This design was run with modified .lib files in place of the original ASAP7 PDK's. Gate delays, capacitances and power were changed (see the excerpt below), so these are not the results of the original ASAP7. The PDK's .lef, .gds and wire RC files are unchanged.

<file path="src/rtl/sdu_uart_rx.sv">
// sdu_uart_rx: 8N1 UART receiver (LSB first), 16x oversampled, one-entry valid/ready holding register.
// Define SDU_RX_PARITY_EN to insert an even-parity bit between the data and stop bits (11-bit frame).
`timescale 1ns/1ps
module sdu_uart_rx #(
    parameter int CLK_FREQ = 100_000_000,
    parameter int BAUD     = 115200
) (
    input  logic       clk,
    input  logic       rst,
    input  logic       rxd,
    output logic [7:0] dout,
    output logic       dout_vld,
    input  logic       dout_rdy,
    output logic       frm_err,
    output logic       ovf,
    output logic       busy
);

    localparam int OSR_RAW = CLK_FREQ / (BAUD * 16);
    localparam int OSR_DIV = (OSR_RAW < 1) ? 1 : OSR_RAW;
    localparam int DIV_W   = (OSR_DIV > 1) ? $clog2(OSR_DIV) : 1;
    localparam logic [DIV_W-1:0] DIV_LAST = DIV_W'(OSR_DIV - 1);

    typedef enum logic [2:0] {
        S_IDLE,
        S_START,
        S_DATA,
`ifdef SDU_RX_PARITY_EN
        S_PARITY,
`endif
        S_STOP,
        S_BREAK
    } state_t;

    state_t           state;
    logic             rxd_m;
    logic             rxd_s;
    logic [DIV_W-1:0] div_cnt;
    logic             tick;
    logic [3:0]       s_cnt;
    logic [2:0]       bit_idx;
    logic [7:0]       shreg;
`ifdef SDU_RX_PARITY_EN
    logic             par_bad;
`endif

    // NOTE: sequential state uses non-blocking assignments so every flop samples pre-edge values.
    // NOTE: synchroniser resets to the idle line level so reset release is never mistaken for a start bit.
    always_ff @(posedge clk or posedge rst) begin
        if (rst) begin
            rxd_m <= 1'b1;
            rxd_s <= 1'b1;
        end else begin
            rxd_m <= rxd;
            rxd_s <= rxd_m;
        end
    end

    // Oversample divider is parked at 0 while idle, so it restarts cleanly on start detection.
    assign tick = (state != S_IDLE) && (state != S_BREAK) && (div_cnt == DIV_LAST);

    always_ff @(posedge clk or posedge rst) begin
        if (rst) begin
            div_cnt <= '0;
        end else if (state == S_IDLE || state == S_BREAK || tick) begin
            div_cnt <= '0;
        end else begin
            div_cnt <= div_cnt + 1'b1;
        end
    end

    always_ff @(posedge clk or posedge rst) begin
        if (rst) begin
            state    <= S_IDLE;
            s_cnt    <= '0;
            bit_idx  <= '0;
            shreg    <= '0;
            dout     <= '0;
            dout_vld <= 1'b0;
            frm_err  <= 1'b0;
            ovf      <= 1'b0;
            busy     <= 1'b0;
`ifdef SDU_RX_PARITY_EN
            par_bad  <= 1'b0;
`endif
        end else begin
            frm_err <= 1'b0;
            ovf     <= 1'b0;

            // A handshake empties the holding register unless a delivery below refills it.
            if (dout_vld && dout_rdy) begin
                dout_vld <= 1'b0;
            end

            if (tick) begin
                s_cnt <= s_cnt + 4'd1;
            end

            case (state)
                S_IDLE: begin
                    if (!rxd_s) begin
                        state <= S_START;
                        s_cnt <= '0;
                        busy  <= 1'b1;
                    end
                end

                S_START: begin
                    if (tick && s_cnt == 4'd7) begin
                        s_cnt <= '0;
                        if (!rxd_s) begin
                            state   <= S_DATA;
                            bit_idx <= '0;
                        end else begin
                            state <= S_IDLE;
                            busy  <= 1'b0;
                        end
                    end
                end

                S_DATA: begin
                    if (tick && s_cnt == 4'd15) begin
                        shreg   <= {rxd_s, shreg[7:1]};
                        bit_idx <= bit_idx + 3'd1;
                        if (bit_idx == 3'd7) begin
`ifdef SDU_RX_PARITY_EN
                            state <= S_PARITY;
`else
                            state <= S_STOP;
`endif
                        end
                    end
                end

`ifdef SDU_RX_PARITY_EN
                S_PARITY: begin
                    if (tick && s_cnt == 4'd15) begin
                        par_bad <= (rxd_s != ^shreg);
                        state   <= S_STOP;
                    end
                end
`endif

                S_STOP: begin
                    if (tick && s_cnt == 4'd15) begin
                        if (rxd_s) begin
                            state <= S_IDLE;
                            busy  <= 1'b0;
`ifdef SDU_RX_PARITY_EN
                            if (par_bad) begin
                                frm_err <= 1'b1;
                            end else
`endif
                            if (!dout_vld || dout_rdy) begin
                                dout     <= shreg;
                                dout_vld <= 1'b1;
                            end else begin
                                ovf <= 1'b1;
                            end
                        end else begin
                            // Held-low line: flag once, then wait for idle instead of decoding 0x00s.
                            frm_err <= 1'b1;
                            state   <= S_BREAK;
                        end
                    end
                end

                S_BREAK: begin
                    if (rxd_s) begin
                        state <= S_IDLE;
                        busy  <= 1'b0;
                    end
                end

                default: begin
                    state <= S_IDLE;
                    busy  <= 1'b0;
                end
            endcase
        end
    end

endmodule

</file>
<file path="config.mk">
export PLATFORM = asap7
export DESIGN_NAME = sdu_uart_rx
export DESIGN_NICKNAME = d
export VERILOG_FILES = /design/src/rtl/sdu_uart_rx.sv
export SDC_FILE = /design/constraint.sdc
export NUM_CORES = 1
export LEC_CHECK = 0
export BUFFER_PORTS_ARGS = -buffer_cell BUFx2_ASAP7_75t_R
export CORE_UTILIZATION = 55
export CORNER = TC
export CTS_CLUSTER_SIZE = 12
export DETAILED_ROUTE_END_ITERATION = 8
export PLACE_DENSITY = 0.76
export RECOVER_POWER = 100
export SLEW_MARGIN = 40
export SYNTH_ARGS = -nofsm -noshare
export SYNTH_HDL_FRONTEND = slang
export SYNTH_SLANG_ARGS = --single-unit
export TC_NLDM_LIB_FILES = /design/modified/asap7sc7p5t_AO_RVT_TT_nldm_211120.lib /design/modified/asap7sc7p5t_INVBUF_RVT_TT_nldm_220122.lib /design/modified/asap7sc7p5t_OA_RVT_TT_nldm_211120.lib /design/modified/asap7sc7p5t_SIMPLE_RVT_TT_nldm_211120.lib /design/modified/asap7sc7p5t_SEQ_RVT_TT_nldm_220123.lib
</file>
<file path="constraint.sdc">
# times in ps, capacitances in fF
create_clock -name clk -period 700 [get_ports clk]
set_input_delay 70 -clock clk [delete_from_list [all_inputs] [get_ports clk]]
set_output_delay 70 -clock clk [all_outputs]
set_load 1 [all_outputs]
</file>
<file path="asap7_excerpts/config.mk">
# Excerpt of asap7/config.mk
# The design's config.mk overrides what is set with ?=.
export DONT_USE_CELLS          = *x1p*_ASAP7* *xp*_ASAP7*
export DONT_USE_CELLS          += SDF* ICG*
export IO_PLACER_H             ?= M4
export IO_PLACER_V             ?= M5
export PLACE_DENSITY ?= 0.60
export MIN_ROUTING_LAYER       ?= M2
export MIN_CLK_ROUTING_LAYER   ?= M4
export MAX_ROUTING_LAYER       ?= M7
</file>
<file path="asap7_excerpts/tech.lef">
# Excerpt of asap7/lef/asap7_tech_1x_201209.lef
LAYER M1
  TYPE ROUTING ;
  DIRECTION VERTICAL ;
  PITCH 0.036 ;
  WIDTH 0.018 ;
END M1
LAYER M2
  TYPE ROUTING ;
  DIRECTION HORIZONTAL ;
  WIDTH 0.018 ;
  PITCH 0.045 0.036 ;
END M2
LAYER M3
  TYPE ROUTING ;
  DIRECTION VERTICAL ;
  PITCH 0.036 ;
  WIDTH 0.018 ;
END M3
LAYER M4
  TYPE ROUTING ;
  DIRECTION HORIZONTAL ;
  PITCH 0.048 ;
  WIDTH 0.024 ;
END M4
LAYER M5
  TYPE ROUTING ;
  DIRECTION VERTICAL ;
  PITCH 0.048 ;
  WIDTH 0.024 ;
END M5
LAYER M6
  TYPE ROUTING ;
  DIRECTION HORIZONTAL ;
  PITCH 0.064 ;
  WIDTH 0.032 ;
END M6
LAYER M7
  TYPE ROUTING ;
  DIRECTION VERTICAL ;
  PITCH 0.064 ;
  WIDTH 0.032 ;
  TYPE ROUTING ;
  DIRECTION VERTICAL ;
END M7
# Excerpt of asap7/lef/asap7sc7p5t_28_R_1x_220121a.lef
SITE asap7sc7p5t
  CLASS CORE ;
  SIZE 0.054 BY 0.270 ;
END asap7sc7p5t
</file>
<file path="asap7_excerpts/setRC.tcl">
# Excerpt of asap7/setRC.tcl
# kohm/um and fF/um, for estimates until the routed wires are extracted.
set_layer_rc -layer M2 -resistance 4.62311E-02 -capacitance 1.84542E-01
set_layer_rc -layer M3 -resistance 3.63251E-02 -capacitance 1.53955E-01
set_layer_rc -layer M4 -resistance 2.03083E-02 -capacitance 1.89434E-01
set_layer_rc -layer M5 -resistance 1.93005E-02 -capacitance 1.71593E-01
set_layer_rc -layer M6 -resistance 1.18619E-02 -capacitance 1.76146E-01
set_layer_rc -layer M7 -resistance 1.25311E-02 -capacitance 1.47030E-01
set_wire_rc -signal -resistance 3.23151E-02 -capacitance 1.73323E-01
set_wire_rc -clock -resistance 5.13971E-02 -capacitance 1.44549E-01
</file>
<file path="asap7_excerpts/modified/cells.lib">
/* modified .lib (not the original values) */
/* An excerpt, not the whole library; the values are the modified ones that the flow read. It holds,
   for a selection of cell families, the type with the most total area after synthesis of run 1. It
   also covers part of the worst setup path after layout of run 1. Some of that path's arcs have
   their delay table, with only the index points near the path's slews and loads. Of an arc's
   conditions, only those that set its delay on the path are kept. The other tables are samples, cut
   to their first index points. Units and nominal conditions, the same in each file, are given once.
   Other cells, attributes and tables are omitted. */
/* /design/modified/asap7sc7p5t_AO_RVT_TT_nldm_211120.lib (modified) */
library (asap7sc7p5t_AO_RVT_TT_nldm_211120) {
  delay_model : table_lookup;
  capacitive_load_unit (1,ff);
  leakage_power_unit : "1pW";
  time_unit : "1ps";
  voltage_unit : "1V";
  input_threshold_pct_fall : 50;
  input_threshold_pct_rise : 50;
  nom_voltage : 0.7;
  output_threshold_pct_fall : 50;
  output_threshold_pct_rise : 50;
  slew_lower_threshold_pct_fall : 10;
  slew_lower_threshold_pct_rise : 10;
  slew_upper_threshold_pct_fall : 90;
  slew_upper_threshold_pct_rise : 90;
  lu_table_template (delay_template_7x7_x1) {
    variable_1 : input_net_transition;
    variable_2 : total_output_net_capacitance;
  }
  power_lut_template (power_template_7x7_x1) {
    variable_1 : input_transition_time;
    variable_2 : total_output_net_capacitance;
  }
  cell (AOI21x1_ASAP7_75t_R) {
    area : 0.11664;
    leakage_power () {
      value : 241.222;
    }
    pin (Y) {
      direction : output;
      function : "(!A1 * !B) + (!A2 * !B)";
      max_capacitance : 23.04;
      timing () {
        related_pin : "B";
        timing_sense : negative_unate;
        timing_type : combinational;
        when : "(A1 * !A2)";
        cell_rise (delay_template_7x7_x1) {
          index_1 ("10, 20");
          index_2 ("0.36, 0.72, 1.44");
          values ( \
            "12.9839, 14.8102, 18.5223", \
            "16.4771, 18.7496, 22.5831" \
          );
        }
      }
      internal_power () {
        related_pin : "B";
        when : "(!A1 * !A2)";
        rise_power (power_template_7x7_x1) {
          index_1 ("5, 10");
          index_2 ("0.36, 0.72");
          values ( \
            "0.4439, 0.450807", \
            "0.433846, 0.442437" \
          );
        }
      }
    }
    pin (A1) {
      direction : input;
      capacitance : 0.823265;
    }
    pin (A2) {
      direction : input;
      capacitance : 0.712834;
    }
    pin (B) {
      direction : input;
      capacitance : 0.839434;
    }
  }
}
/* /design/modified/asap7sc7p5t_INVBUF_RVT_TT_nldm_220122.lib (modified) */
library (asap7sc7p5t_INVBUF_RVT_TT_nldm_211120) {
  lu_table_template (delay_template_7x7_x1) {
    variable_1 : input_net_transition;
    variable_2 : total_output_net_capacitance;
  }
  cell (BUFx2_ASAP7_75t_R) {
    area : 0.0729;
    leakage_power () {
      value : 234.653;
    }
    pin (Y) {
      direction : output;
      function : "A";
      max_capacitance : 92.16;
      timing () {
        related_pin : "A";
        timing_sense : positive_unate;
        timing_type : combinational;
        cell_rise (delay_template_7x7_x1) {
          index_1 ("5, 10, 20");
          index_2 ("1.44, 2.88, 5.76");
          values ( \
            "15.2538, 18.2403, 23.6219", \
            "16.855, 19.7787, 25.259", \
            "19.7649, 22.7083, 28.0662" \
          );
        }
      }
    }
    pin (A) {
      direction : input;
      capacitance : 0.55565;
    }
  }
  cell (INVx1_ASAP7_75t_R) {
    area : 0.04374;
    leakage_power () {
      value : 126.362;
    }
    pin (Y) {
      direction : output;
      function : "!A";
      max_capacitance : 46.08;
      timing () {
        related_pin : "A";
        timing_sense : negative_unate;
        timing_type : combinational;
        cell_rise (delay_template_7x7_x1) {
          index_1 ("5, 10");
          index_2 ("0.72, 1.44");
          values ( \
            "7.59787, 10.8254", \
            "9.5693, 12.7775" \
          );
        }
      }
    }
    pin (A) {
      direction : input;
      capacitance : 0.52074;
    }
  }
}
/* /design/modified/asap7sc7p5t_OA_RVT_TT_nldm_211120.lib (modified) */
library (asap7sc7p5t_OA_RVT_TT_nldm_211120) {
  lu_table_template (delay_template_7x7_x1) {
    variable_1 : input_net_transition;
    variable_2 : total_output_net_capacitance;
  }
  cell (OAI21x1_ASAP7_75t_R) {
    area : 0.11664;
    leakage_power () {
      value : 182.111;
    }
    pin (Y) {
      direction : output;
      function : "(!A1 * !A2) + (!B)";
      max_capacitance : 46.08;
      timing () {
        related_pin : "A1";
        timing_sense : negative_unate;
        timing_type : combinational;
        cell_rise (delay_template_7x7_x1) {
          index_1 ("5, 10");
          index_2 ("0.72, 1.44, 2.88");
          values ( \
            "10.6415, 13.5768, 19.4023", \
            "12.2041, 15.1688, 21.0311" \
          );
        }
      }
    }
    pin (A1) {
      direction : input;
      capacitance : 0.856548;
    }
    pin (A2) {
      direction : input;
      capacitance : 0.733423;
    }
    pin (B) {
      direction : input;
      capacitance : 0.963031;
    }
  }
}
/* /design/modified/asap7sc7p5t_SIMPLE_RVT_TT_nldm_211120.lib (modified) */
library (asap7sc7p5t_SIMPLE_RVT_TT_nldm_211120) {
  lu_table_template (delay_template_7x7_x1) {
    variable_1 : input_net_transition;
    variable_2 : total_output_net_capacitance;
  }
  power_lut_template (power_template_7x7_x1) {
    variable_1 : input_transition_time;
    variable_2 : total_output_net_capacitance;
  }
  cell (AND2x2_ASAP7_75t_R) {
    area : 0.08748;
    leakage_power () {
      value : 313.053;
    }
    pin (Y) {
      direction : output;
      function : "(A * B)";
      max_capacitance : 92.16;
      timing () {
        related_pin : "A";
        timing_sense : positive_unate;
        timing_type : combinational;
        cell_fall (delay_template_7x7_x1) {
          index_1 ("20, 40, 80");
          index_2 ("1.44, 2.88");
          values ( \
            "32.0287, 35.9497", \
            "40.3959, 44.4297", \
            "52.9321, 57.2636" \
          );
        }
      }
      internal_power () {
        related_pin : "B";
        rise_power (power_template_7x7_x1) {
          index_1 ("5, 10, 20");
          index_2 ("1.44, 2.88");
          values ( \
            "0.19786, 0.206817", \
            "0.194038, 0.202897", \
            "0.187154, 0.192295" \
          );
        }
      }
    }
    pin (A) {
      direction : input;
      capacitance : 0.343161;
    }
    pin (B) {
      direction : input;
      capacitance : 0.373689;
    }
  }
  cell (NAND2x1_ASAP7_75t_R) {
    area : 0.08748;
    leakage_power () {
      value : 239.037;
    }
    pin (Y) {
      direction : output;
      function : "(!A) + (!B)";
      max_capacitance : 46.08;
      timing () {
        related_pin : "A";
        timing_sense : negative_unate;
        timing_type : combinational;
        cell_rise (delay_template_7x7_x1) {
          index_1 ("5, 10, 20");
          index_2 ("0.72, 1.44");
          values ( \
            "12.245, 15.7427", \
            "14.2691, 17.8817", \
            "18.5858, 22.1303" \
          );
        }
      }
    }
    pin (A) {
      direction : input;
      capacitance : 0.871361;
    }
    pin (B) {
      direction : input;
      capacitance : 0.871491;
    }
  }
  cell (NOR2x1_ASAP7_75t_R) {
    area : 0.08748;
    leakage_power () {
      value : 113.247;
    }
    pin (Y) {
      direction : output;
      function : "(!A * !B)";
      max_capacitance : 46.08;
      timing () {
        related_pin : "A";
        timing_sense : negative_unate;
        timing_type : combinational;
        cell_rise (delay_template_7x7_x1) {
          index_1 ("5, 10, 20");
          index_2 ("0.72, 1.44");
          values ( \
            "9.49606, 12.3667", \
            "11.0345, 13.9278", \
            "13.4771, 16.6966" \
          );
        }
      }
    }
    pin (A) {
      direction : input;
      capacitance : 1.06144;
    }
    pin (B) {
      direction : input;
      capacitance : 1.07821;
    }
  }
  cell (OR3x1_ASAP7_75t_R) {
    area : 0.08748;
    leakage_power () {
      value : 216.342;
    }
    pin (Y) {
      direction : output;
      function : "(A) + (B) + (C)";
      max_capacitance : 46.08;
    }
    pin (A) {
      direction : input;
      capacitance : 0.585594;
    }
    pin (B) {
      direction : input;
      capacitance : 0.547531;
    }
    pin (C) {
      direction : input;
      capacitance : 0.547815;
    }
  }
  cell (OR4x1_ASAP7_75t_R) {
    area : 0.10206;
    pin (Y) {
      direction : output;
      function : "(A) + (B) + (C) + (D)";
      max_capacitance : 46.08;
      timing () {
        related_pin : "B";
        timing_sense : positive_unate;
        timing_type : combinational;
        cell_fall (delay_template_7x7_x1) {
          index_1 ("40, 80, 160");
          index_2 ("2.88, 5.76");
          values ( \
            "39.6495, 47.9243", \
            "45.3672, 53.8738", \
            "54.1388, 62.7487" \
          );
        }
      }
      timing () {
        related_pin : "C";
        timing_sense : positive_unate;
        timing_type : combinational;
        cell_fall (delay_template_7x7_x1) {
          index_1 ("10, 20");
          index_2 ("5.76, 11.52, 23.04");
          values ( \
            "44.0507, 58.8238, 87.1148", \
            "45.5728, 60.3511, 88.644" \
          );
        }
      }
    }
    pin (A) {
      direction : input;
      capacitance : 0.590213;
    }
    pin (B) {
      direction : input;
      capacitance : 0.546336;
    }
    pin (C) {
      direction : input;
      capacitance : 0.542299;
    }
    pin (D) {
      direction : input;
      capacitance : 0.56156;
    }
  }
  cell (TIEHIx1_ASAP7_75t_R) {
    area : 0.04374;
    leakage_power () {
      value : 1.55199;
    }
    pin (H) {
      direction : output;
      function : "1";
    }
  }
  cell (XOR2x2_ASAP7_75t_R) {
    area : 0.16038;
    leakage_power () {
      value : 423.552;
    }
    pin (Y) {
      direction : output;
      function : "(A * !B) + (!A * B)";
      max_capacitance : 92.16;
      timing () {
        related_pin : "A";
        timing_sense : positive_unate;
        timing_type : combinational;
        when : "!B";
        cell_rise (delay_template_7x7_x1) {
          index_1 ("5, 10");
          index_2 ("1.44, 2.88, 5.76");
          values ( \
            "17.6939, 20.6948, 25.8377", \
            "18.6205, 21.6193, 26.7621" \
          );
        }
      }
    }
    pin (A) {
      direction : input;
      capacitance : 0.819545;
    }
    pin (B) {
      direction : input;
      capacitance : 0.865108;
    }
  }
}
/* /design/modified/asap7sc7p5t_SEQ_RVT_TT_nldm_220123.lib (modified) */
library (asap7sc7p5t_SEQ_RVT_TT_nldm_220123) {
  lu_table_template (delay_template_7x7) {
    variable_1 : input_net_transition;
    variable_2 : total_output_net_capacitance;
  }
  power_lut_template (passive_power_template_7x1) {
    variable_1 : input_transition_time;
  }
  cell (DFFASRHQNx1_ASAP7_75t_R) {
    area : 0.37908;
    leakage_power () {
      value : 502.086;
    }
    pin (QN) {
      direction : output;
      function : "IQN";
      max_capacitance : 46.08;
      timing () {
        related_pin : "CLK";
        timing_sense : non_unate;
        timing_type : rising_edge;
        cell_fall (delay_template_7x7) {
          index_1 ("10, 20, 40");
          index_2 ("5.76, 11.52, 23.04");
          values ( \
            "61.7809, 77.9955, 107.075", \
            "64.3033, 80.5192, 109.6", \
            "68.5571, 84.7845, 113.843" \
          );
        }
      }
    }
    pin (CLK) {
      direction : input;
      capacitance : 0.337916;
      internal_power () {
        when : "(!D * !RESETN * !SETN * !QN)";
        rise_power (passive_power_template_7x1) {
          index_1 ("5, 10");
          values ( \
            "0.299056, 0.295801" \
          );
        }
      }
    }
    pin (D) {
      direction : input;
      capacitance : 0.410026;
    }
    pin (RESETN) {
      direction : input;
      capacitance : 0.540047;
    }
    pin (SETN) {
      direction : input;
      capacitance : 0.787999;
    }
    ff (IQN,IQNN) {
      clear : "!SETN";
      clocked_on : "CLK";
      next_state : "!D";
      preset : "!RESETN";
    }
  }
}
</file>
(results with the modified .lib)
# The excerpt's cells in the synthesized netlist of run 1
# synth_cell_usage
cell_type	n	area_um2
DFFASRHQNx1	38	14.405
AOI21x1	18	2.100
AND2x2	20	1.750
INVx1	28	1.225
OR3x1	14	1.225
NAND2x1	13	1.137
OR4x1	8	0.816
BUFx2	11	0.802
NOR2x1	6	0.525
OAI21x1	4	0.467
XOR2x2	2	0.321
TIEHIx1	1	0.044
other types (18)	43	4.841
all cells	206	29.656

# Cell delays on the worst setup path of the routed design of run 1
# Extracted parasitics: loads include the wires, and delays are computed at the effective capacitance, not at the whole load.
# layout_path_start
path_type	register to register
launch_clock_arrival_ps	44.5
# layout_arcs
cell_type	pins	edge_in_out	input_wire_delay_ps	input_slew_ps	output_load_fF	cell_delay_ps
DFFASRHQNx1	CLK to QN	rise to fall	0.0	26.1	8.34	72.4
AND2x2	A to Y	fall to fall	0.9	57.5	2.75	49.6
OR4x1	C to Y	fall to fall	0.1	19.8	7.01	48.4
OR4x1	B to Y	fall to fall	0.6	43.8	4.62	45.0
AND2x2	B to Y	fall to fall	0.5	32.1	0.92	34.2
AOI21x1	B to Y	fall to rise	0.1	10.9	0.77	15.4
# layout_path_end
arrival_ps	311.7
required_ps	729.8
slack_ps	418.1

(results with the modified .lib)
==> reports/results.tsv, run 1 <==
stage	metric	value	unit
worst_hold_path	hold path depth	1	
die	die height	9.34	um
clocking	Worst-path clk slew	26	ps
logic_synthesis	Cell Area, Synth	29.7	um2
critical_path	arrival time worst endpoint	312	ps
clocking	total CTS buffers	5	
final_layout	fin nets	256	
sta	RSZ-0062 raised after global routing	no	
worst_hold_path	HP Class	in2reg	
critical_path	Req. time, crit path	730	ps
power	Power Density	2350	mW/mm2
place	hpwl dp	340	um
sta	final period utilization	40.3	%
power	Leak	48.7	nW
final_layout	# diodes	0	
route	routed wl M3	224	um
critical_path	reg2reg setup slack	418	ps
clocking	cts repair resizes	0	
critical_path	crit path launch type	flip-flop	
power	switching part of the total	25.7	%
power	peak supply drop	0.000778	V
route	via/cell ratio	6.10	
logic_synthesis	syn avg cell area	0.144	um2
global_routing	largest net degree at the start of global routing	39	
clocking	CTS H-tree depth	2	
route	Routed Antenna Nets	0	
route	initial DRC count	60	
power	Flop pwr share	60.0	%
route	DR WL M4	40	um
clocking	Worst-Skew Late Latency	45	ps
sta	setup tns final	0	ps
logic_synthesis	Distinct cells, synth	30	
route	DR vias	1860	
critical_path	Critical Path Stages	5	
die	I/O Pins	16	
final_layout	share of cells above drive strength 1	24.9	%
sta	clock period minus worst slack	282	ps
die	die footprint	87.3	um2
power	Logic pwr share	3.8	%
die	Core Rows	26	
power	Pint	0.0000581	W
final_layout	area grow syn2layout	12.4	%
global_routing	vias in the first global route	1708	
critical_path	crit-path cells	AND2x2 > OR4x1 > OR4x1 > AND2x2 > AOI21x1	
place	DP Area	32.8	um2
sta	Fmax	3.55	GHz
route	first drt pass iteration count	2	
sta	Final Max Slew Viols	0	
clocking	clk buf depth	2	
die	Die Width	9.34	um
sta	Final Hold Vio Count	0	
route	M2 wire length	174	um
sta	Finish-stage setup viols	0	
route	DRC errors left	0	
critical_path	cell family with most CP delay	simple AND/OR/NAND/NOR gates	
die	Core ar.	51.2	um2
clocking	hold bufs inserted after CTS	0	
critical_path	Reg2Reg Depth	5	
logic_synthesis	register area share after synthesis	48.6	%
global_routing	first-pass GRT wire length	771	um
critical_path	CP endpoint kind	flip-flop	
critical_path	crit path buf inv count	0	
final_layout	design area	33.3	um2
place	GP Congestion	0.538	
clocking	post-CTS setup buffer count	0	
route	wire length per cell	1.47	um
logic_synthesis	synthesized flop and latch total	38	
global_routing	total congestion overflow	0	
sta	worst rel slew slack	64.5	%
clocking	CTS tree	built	
critical_path	CP Max Fanout	13	
logic_synthesis	Synth async-reset ratio	100	%
clocking	Root Buffer	BUFx2	
die	Starting Density	57.9	%
logic_synthesis	Most used DFF post-synth	DFFASRHQNx1	
power	switching pwr	0.0000201	W
route	drt total wl	447	um
sta	Final Skew	4.56	ps
place	port buffer count	15	
critical_path	CP max stage cell	DFFASRHQNx1	
run	Max-Cap Viols	0	
route	highest routing layer actually used	M5	
sta	Worst-Margin Slew	114	ps
clocking	clk sink count	38	
logic_synthesis	Yosys warning count	1	
critical_path	Crit path largest cell delay	72	ps
run_status	outcome	completed	
logic_synthesis	synthesized instance count	206	
critical_path	crit path kind	reg2reg	
global_routing	GRT Total Usage	6.73	%
power	clock share of power	36.2	%
## final cells by class
type / instances / area [um2]
fillers: 266 / 17.8
flip-flops and latches: 38 / 14.4
multi-input cells: 125 / 12.7
tie cells: 38 / 1.66
well taps: 52 / 1.52
inverters: 28 / 1.22
repair buffers: 16 / 1.17
clock buffers: 6 / 0.481
clock inverters: 2 / 0.131
## power by group through the flow
stage               clock network [W]  registers [W]   logic [W]
floorplan                           0      0.0000485  0.00000231
global placement                    0      0.0000485  0.00000298
detailed placement                  0      0.0000485  0.00000297
CTS                         0.0000284      0.0000469  0.00000298
global route                0.0000303      0.0000469  0.00000334
finish                      0.0000283      0.0000469  0.00000299
## final timing paths
check | end | start
setup / recovery | dout[5]$_DFFE_PP0P_ | state[0]$_DFFE_PP0P_
hold / removal | rxd_m$_DFF_PP1_ | rxd
setup reg to reg | dout[5]$_DFFE_PP0P_ | state[0]$_DFFE_PP0P_
hold reg to reg | rxd_s$_DFF_PP1_ | rxd_m$_DFF_PP1_
max in group asynchronous | rxd_s$_DFF_PP1_ | rst
min in group asynchronous | dout_vld$_DFF_PP0_ | rst
## logic make-up (layout without fill, tap and decap cells)
| group | Yosys count | in the layout | share of synthesized area (%) |
|---|---|---|---|
| simple gates | 86 | 86 | 26.8 |
| flops | 38 | 38 | 48.6 |
| compound gates | 36 | 36 | 14.7 |
| buf+inv | 42 | 52 | 8.11 |
| xor+xnor | 3 | 3 | 1.62 |
| other cells | 1 | 38 | 0.147 |
## Yosys cell counts, drive strengths merged (2+ instances only)
library cell	n	area share, %
DFFASRHQN	38	49
INV	28	4.1
AND2	21	6.4
AOI21	18	7.1
BUF	14	4.0
OR3	14	4.1
NAND2	13	3.8
AND3	9	2.7
OR4	8	2.8
OR2	7	2.1
NOR2	6	1.8
AND4	4	1.4
OA21	4	1.4
OAI21	4	1.6
AO21	3	0.88
NOR3	2	1.1
OA211	2	0.79
XOR2	2	1.1
## metrics by stage
step	hold slack, ps	total power [W]	instances	setup slack [ps]	utilization, %
global placement	36.3	0.0000515	297	423	64.1
CTS	24.5	0.0000783	305	421	65.3
finish	25.0	0.0000782	305	418	65.1
detailed placement	36.9	0.0000515	297	423	64.1
floorplan	35.7	0.0000508	243	442	-
global route	21.1	0.0000805	305	408	65.1
## registers in the layout, indices dropped and copies added (netlist names)
name and cells:
busy 1, frm_err 1, shreg 8, s_cnt 4, rxd_m 1, dout_vld 1
state 3, dout 8, bit_idx 3, rxd_s 1, ovf 1, div_cnt 6
## layout by cell type (no fill, tap or decap), drive strengths merged
| cell type | n |
|---|---|
| NOR2 | 6 |
| OA31 | 1 |
| AOI211 | 1 |
| NAND2 | 13 |
| AO21 | 3 |
| OAI22 | 1 |
| TIEHI | 38 |
| OR4 | 8 |
| OA21 | 4 |
| BUF | 22 |
| AND5 | 1 |
| DFFASRHQN | 38 |
| OAI21 | 4 |
| INV | 30 |
| XNOR2 | 1 |
| OR2 | 7 |
| NOR3 | 2 |
| OA211 | 2 |
| AOI21 | 18 |
| XOR2 | 2 |
| OR3 | 14 |
| OR5 | 1 |
| AND2 | 21 |
| AND3 | 9 |
| AND4 | 4 |
| AOI221 | 1 |
| OA22 | 1 |
## layer usage
metal  up-vias  GRT usage [%]
M1         727              -
M2        1040           15.5
M3          86           13.3
M4           7           2.48
M5           0           1.71
M6           0              0
M7           -              0
Power figures use the tool's default switching activity.
==> run 2: changes to the inputs <==
==> constraint.sdc (replaced) <==
# times in ps, capacitances in fF
create_clock -name clk -period 290 [get_ports clk]
set_input_delay 29 -clock clk [delete_from_list [all_inputs] [get_ports clk]]
set_output_delay 29 -clock clk [all_outputs]
set_load 1 [all_outputs]
(results with the modified .lib)
==> reports/results.tsv, run 2 (synthesis results as in run 1) <==
stage	metric	value	unit	change
critical_path	arrival time worst endpoint	294	ps	-18 ps
clocking	post-CTS setup buffer count	0		unchanged
critical_path	CP Max Fanout	9		-4
route	DR vias	1904		+2.4%
route	initial DRC count	51		-15%
power	peak supply drop	0.00168	V	+120%
clocking	hold bufs inserted after CTS	2		+2
die	Die Width	9.34	um	unchanged
critical_path	CP endpoint kind	flip-flop		
worst_hold_path	HP Class	in2reg		
run	Max-Cap Viols	0		unchanged
place	GP Congestion	0.518		-3.6%
final_layout	biggest regs	dout: 8 flops, shreg: 8 flops, div_cnt: 6 flops		
final_layout	area grow syn2layout	13.3	%	
global_routing	first-pass GRT wire length	757	um	-1.8%
global_routing	vias in the first global route	1689		-1.1%
sta	Final Skew	3.88	ps	-0.680 ps
clocking	Worst-path clk slew	26	ps	about the same
final_layout	Final Non-Filler Cells	309		+1.3%
sta	setup tns final	0	ps	unchanged
die	Starting Density	57.9	%	unchanged
clocking	Worst-Skew Late Latency	44	ps	about the same
clocking	CTS H-tree depth	2		unchanged
global_routing	total congestion overflow	0		unchanged
sta	RSZ-0062 raised after global routing	no		
sta	Finish-stage setup viols	0		unchanged
route	first drt pass iteration count	4		+2
global_routing	GRT Total Usage	6.70	%	-0.034 points
die	die height	9.34	um	unchanged
place	port buffer count	15		unchanged
clocking	CTS tree	built		
clocking	total CTS buffers	5		unchanged
clocking	cts repair resizes	0		unchanged
final_layout	fin nets	260		+1.6%
route	drt total wl	452	um	+1.1%
route	via/cell ratio	6.16		+1.0%
route	Routed Antenna Nets	0		unchanged
run_status	outcome	completed		
route	M2 wire length	184	um	+5.7%
global_routing	largest net degree at the start of global routing	24		-38%
clocking	Root Buffer	BUFx2		
sta	Worst-Margin Slew	125	ps	+11.6 ps
die	Core Rows	26		unchanged
route	DRC errors left	0		unchanged
place	hpwl dp	340	um	unchanged
final_layout	post-layout util	65.7	%	+0.54 points
final_layout	# diodes	0		unchanged
die	Core ar.	51.2	um2	unchanged
clocking	clk sink count	38		unchanged
final_layout	share of cells above drive strength 1	25.7	%	+0.78 points
place	DP Area	33.0	um2	+0.53%
route	wire length per cell	1.46	um	-0.19%
final_layout	fill count	290		+9.0%
die	I/O Pins	16		unchanged
die	die footprint	87.3	um2	unchanged
critical_path	crit path launch type	flip-flop		
sta	worst rel slew slack	60.9	%	-3.6 points
clocking	clk buf depth	2		unchanged
critical_path	Req. time, crit path	319	ps	-411 ps
place	placed instance count	299		+0.67%
sta	clock period minus worst slack	265	ps	-17.3 ps
sta	Final Max Slew Viols	0		unchanged
sta	Final Hold Vio Count	0		unchanged
power	Power Density	5580	mW/mm2	+140%
route	DR WL M4	43	um	+7.5%
critical_path	crit path kind	reg2reg		
sta	Fmax	3.78	GHz	+6.5%
critical_path	reg2reg setup slack	25	ps	-393 ps
route	routed wl M3	215	um	-4.0%
final_layout	design area	33.6	um2	+0.83%
power	Leak	49.3	nW	+1.4%
sta	final period utilization	91.3	%	+51 points
final_layout	most frequent cells in the layout	DFFASRHQNx1, TIEHIx1, INVx1		
run 2: layout make-up:
class	count	area, um2	share of cell area (%)
Clock buffer	6	0.481	1.43
Clock inverter	2	0.102	0.304
Inverter	28	1.22	3.64
Multi-Input combinational cell	125	12.7	37.9
Sequential cell	38	14.4	42.9
Tap cell	52	1.52	4.51
Tie cell	38	1.66	4.95
Timing Repair Buffer	20	1.47	4.38
run 2: layer usage:
metal	GRT usage, %	part of all wire, %	up-vias
M5	1.66	1.8	0
M7	0	0	-
M4	2.72	9.5	7
M2	16.3	41	1078
M6	0	0	0
M3	12.3	48	84
M1	-	-	735
run 2: through the flow:
step,setup slack [ps],hold slack [ps],total power [W]
floorplan,32.2,21.2,0.000123
global route,16.3,8.03,0.000194
detailed placement,30.5,34.8,0.000124
CTS,30.4,7.63,0.000188
global placement,31.7,34.8,0.000124
finish,25.4,7.75,0.000188
run 2: final timing paths:
check / to / cells after the start / startpoint
worst min-delay path: dout_vld$_DFF_PP0_ / 3 / dout_rdy
worst max-delay path: dout[0]$_DFFE_PP0P_ / 5 / state[1]$_DFFE_PP0P_
worst max register to register: dout[0]$_DFFE_PP0P_ / 5 / state[1]$_DFFE_PP0P_
min in group asynchronous: s_cnt[1]$_DFF_PP0_ / 2 / rst
max in group asynchronous: bit_idx[0]$_DFFE_PP0P_ / 3 / rst
worst min register to register: rxd_s$_DFF_PP1_ / 1 / rxd_m$_DFF_PP1_
run 2: power by group:
| part | total, W | internal [W] | switching [W] | leakage (nW) |
|---|---|---|---|---|
| registers | 0.000113 | 0.000113 | 0.000000373 | 10.8 |
| clock network | 0.0000667 | 0.0000254 | 0.0000414 | 1.04 |
| logic | 0.00000763 | 0.00000153 | 0.00000606 | 37.5 |
run 2: critical path: stages (launching register included):
cell         delay [ps]
DFFASRHQNx1          64
AND2x2               43
OR4x1                49
OR4x1                44
AND2x2               35
AOI21x1              14
==> run 3: changes to the inputs <==
--- a/config.mk
+++ b/config.mk
@@ -6,11 +6,13 @@
 export NUM_CORES = 1
 export LEC_CHECK = 0
 export BUFFER_PORTS_ARGS = -buffer_cell BUFx2_ASAP7_75t_R
-export CORE_UTILIZATION = 55
+export CELL_PAD_IN_SITES_DETAIL_PLACEMENT = 0
+export CELL_PAD_IN_SITES_GLOBAL_PLACEMENT = 1
+export CORE_UTILIZATION = 49
 export CORNER = TC
 export CTS_CLUSTER_SIZE = 12
 export DETAILED_ROUTE_END_ITERATION = 8
-export PLACE_DENSITY = 0.76
+export PLACE_DENSITY = 0.81
 export RECOVER_POWER = 100
 export SLEW_MARGIN = 40
 export SYNTH_ARGS = -nofsm -noshare
(results with the modified .lib)
==> reports/results.tsv, run 3 (synthesis results as in run 1) <==
stage	metric	value	unit	change
critical_path	reg2reg setup slack	37	ps	+11 ps
final_layout	share of cells above drive strength 1	26.4	%	+0.68 points
sta	Finish-stage setup viols	0		unchanged
sta	Final Max Slew Viols	0		unchanged
sta	Final Skew	5.02	ps	+1.14 ps
global_routing	first-pass GRT wire length	752	um	-0.66%
power	Power Density	6170	mW/mm2	+10%
die	Core ar.	58.4	um2	+14%
clocking	Root Buffer	BUFx2		
sta	Worst-Margin Slew	123	ps	-2.05 ps
global_routing	total congestion overflow	0		unchanged
critical_path	arrival time worst endpoint	284	ps	-10 ps
critical_path	crit path launch type	flip-flop		
final_layout	# diodes	0		unchanged
route	M2 wire length	189	um	+2.7%
final_layout	biggest regs	dout: 8 flops, shreg: 8 flops, div_cnt: 6 flops		
clocking	clk buf depth	2		unchanged
die	Starting Density	50.8	%	-7.1 points
sta	Final Hold Vio Count	0		unchanged
final_layout	fin nets	261		+0.38%
clocking	post-CTS setup buffer count	0		unchanged
final_layout	most frequent cells in the layout	DFFASRHQNx1, TIEHIx1, INVx1		
sta	worst rel slew slack	61.5	%	+0.64 points
critical_path	Req. time, crit path	321	ps	+2 ps
final_layout	area grow syn2layout	14.9	%	
sta	clock period minus worst slack	253	ps	-11.3 ps
clocking	Worst-path clk slew	29	ps	+2 ps
clocking	Worst-Skew Late Latency	46	ps	about the same
run	Max-Cap Viols	0		unchanged
clocking	clk sink count	38		unchanged
route	Routed Antenna Nets	0		unchanged
die	die footprint	95.6	um2	+9.6%
route	DRC errors left	0		unchanged
worst_hold_path	Hold EP	dout_vld$_DFF_PP0_		
route	via/cell ratio	5.85		-5.1%
die	Core Rows	28		+7.7%
sta	RSZ-0062 raised after global routing	no		
die	die height	9.78	um	+4.7%
clocking	hold bufs inserted after CTS	2		unchanged
route	DR vias	1837		-3.5%
critical_path	crit path kind	reg2reg		
route	wire length per cell	1.41	um	-3.6%
critical_path	CP Max Fanout	10		+1
global_routing	GRT Total Usage	6.03	%	-0.67 points
critical_path	Reg2Reg Depth	5		unchanged
die	I/O Pins	16		unchanged
worst_hold_path	HP Class	in2reg		
route	DR WL M4	36	um	-16%
place	hpwl dp	340	um	about the same
run_status	outcome	completed		
clocking	total CTS buffers	5		unchanged
critical_path	CP endpoint kind	flip-flop		
power	Leak	50.6	nW	+2.5%
power	peak supply drop	0.00262	V	+56%
sta	setup tns final	0	ps	unchanged
sta	final period utilization	87.3	%	-3.9 points
critical_path	worst r2r dst	bit_idx[0]$_DFFE_PP0P_		
global_routing	largest net degree at the start of global routing	24		unchanged
clocking	cts repair resizes	0		unchanged
sta	Fmax	3.95	GHz	+4.5%
route	initial DRC count	40		-22%
route	routed wl M3	208	um	-3.3%
worst_hold_path	Worst Hold Launch	dout_rdy		
place	GP Congestion	0.522		+0.68%
die	Die Width	9.78	um	+4.7%
clocking	CTS H-tree depth	2		unchanged
global_routing	vias in the first global route	1618		-4.2%
route	drt total wl	443	um	-2.0%
route	first drt pass iteration count	3		-1
sta	final hold slack	9.11	ps	+1.36 ps
clocking	CTS tree	built		
critical_path	FF-to-FF Start	state[0]$_DFFE_PP0P_		
place	port buffer count	15		unchanged
worst_hold_path	hold path depth	3		unchanged
run 3: metal layers:
metal / global-route usage (%) / up-vias / share of wire [%]
M7: 0 / - / 0
M4: 2.47 / 9 / 8.1
M5: 1.75 / 0 / 1.8
M3: 11.0 / 64 / 47
M1: - / 737 / -
M6: 0 / 0 / 0
M2: 14.5 / 1027 / 43
run 3: worst max-delay path by stage:
| stage | start | end | cells past startpoint |
|---|---|---|---|
| finish | state[0]$_DFFE_PP0P_ | bit_idx[0]$_DFFE_PP0P_ | 5 |
| detailed placement | state[0]$_DFFE_PP0P_ | dout[7]$_DFFE_PP0P_ | 5 |
| global placement | state[0]$_DFFE_PP0P_ | dout[7]$_DFFE_PP0P_ | 5 |
| global route | state[0]$_DFFE_PP0P_ | bit_idx[0]$_DFFE_PP0P_ | 5 |
| floorplan | state[1]$_DFFE_PP0P_ | bit_idx[2]$_DFFE_PP0P_ | 7 |
| CTS | state[0]$_DFFE_PP0P_ | dout[0]$_DFFE_PP0P_ | 5 |
run 3: report_power, final:
part            total [W]  internal, W  switching [W]
sequential       0.000113     0.000113    0.000000361
combinational  0.00000754   0.00000152     0.00000597
clock           0.0000896    0.0000456      0.0000440
total            0.000210     0.000160      0.0000503
run 3: worst max-delay path, cell delays in order (launching register included):
cell and delay [ps]:
DFFASRHQNx1 54, AND2x2 38, OR4x1 48, OR3x1 48, NAND2x1 22, OA21x2 24
run 3: through the flow:
| stage | utilization [%] | power (W) | cells | worst slack (ps) | instance area, um2 |
|---|---|---|---|---|---|
| 2_1_floorplan | - | 0.000123 | 243 | 32.2 | 31.3 |
| 3_3_place_gp | 56.8 | 0.000124 | 304 | 42.6 | 33.2 |
| 3_5_place_dp | 56.8 | 0.000124 | 304 | 42.1 | 33.2 |
| 4_1_cts | 58.5 | 0.000211 | 314 | 41.2 | 34.2 |
| 5_1_grt | 58.4 | 0.000217 | 314 | 28.5 | 34.1 |
| 6_report | 58.4 | 0.000210 | 314 | 36.7 | 34.1 |
run 3: area by class of cell:
type	instances	area (um2)
tie cells	38	1.66
well taps	56	1.63
repair buffers	21	1.56
clock buffers	7	0.773
clock inverters	1	0.0875
flip-flops and latches	38	14.4
inverters	28	1.22
multi-input cells	125	12.7
fillers	346	24.3
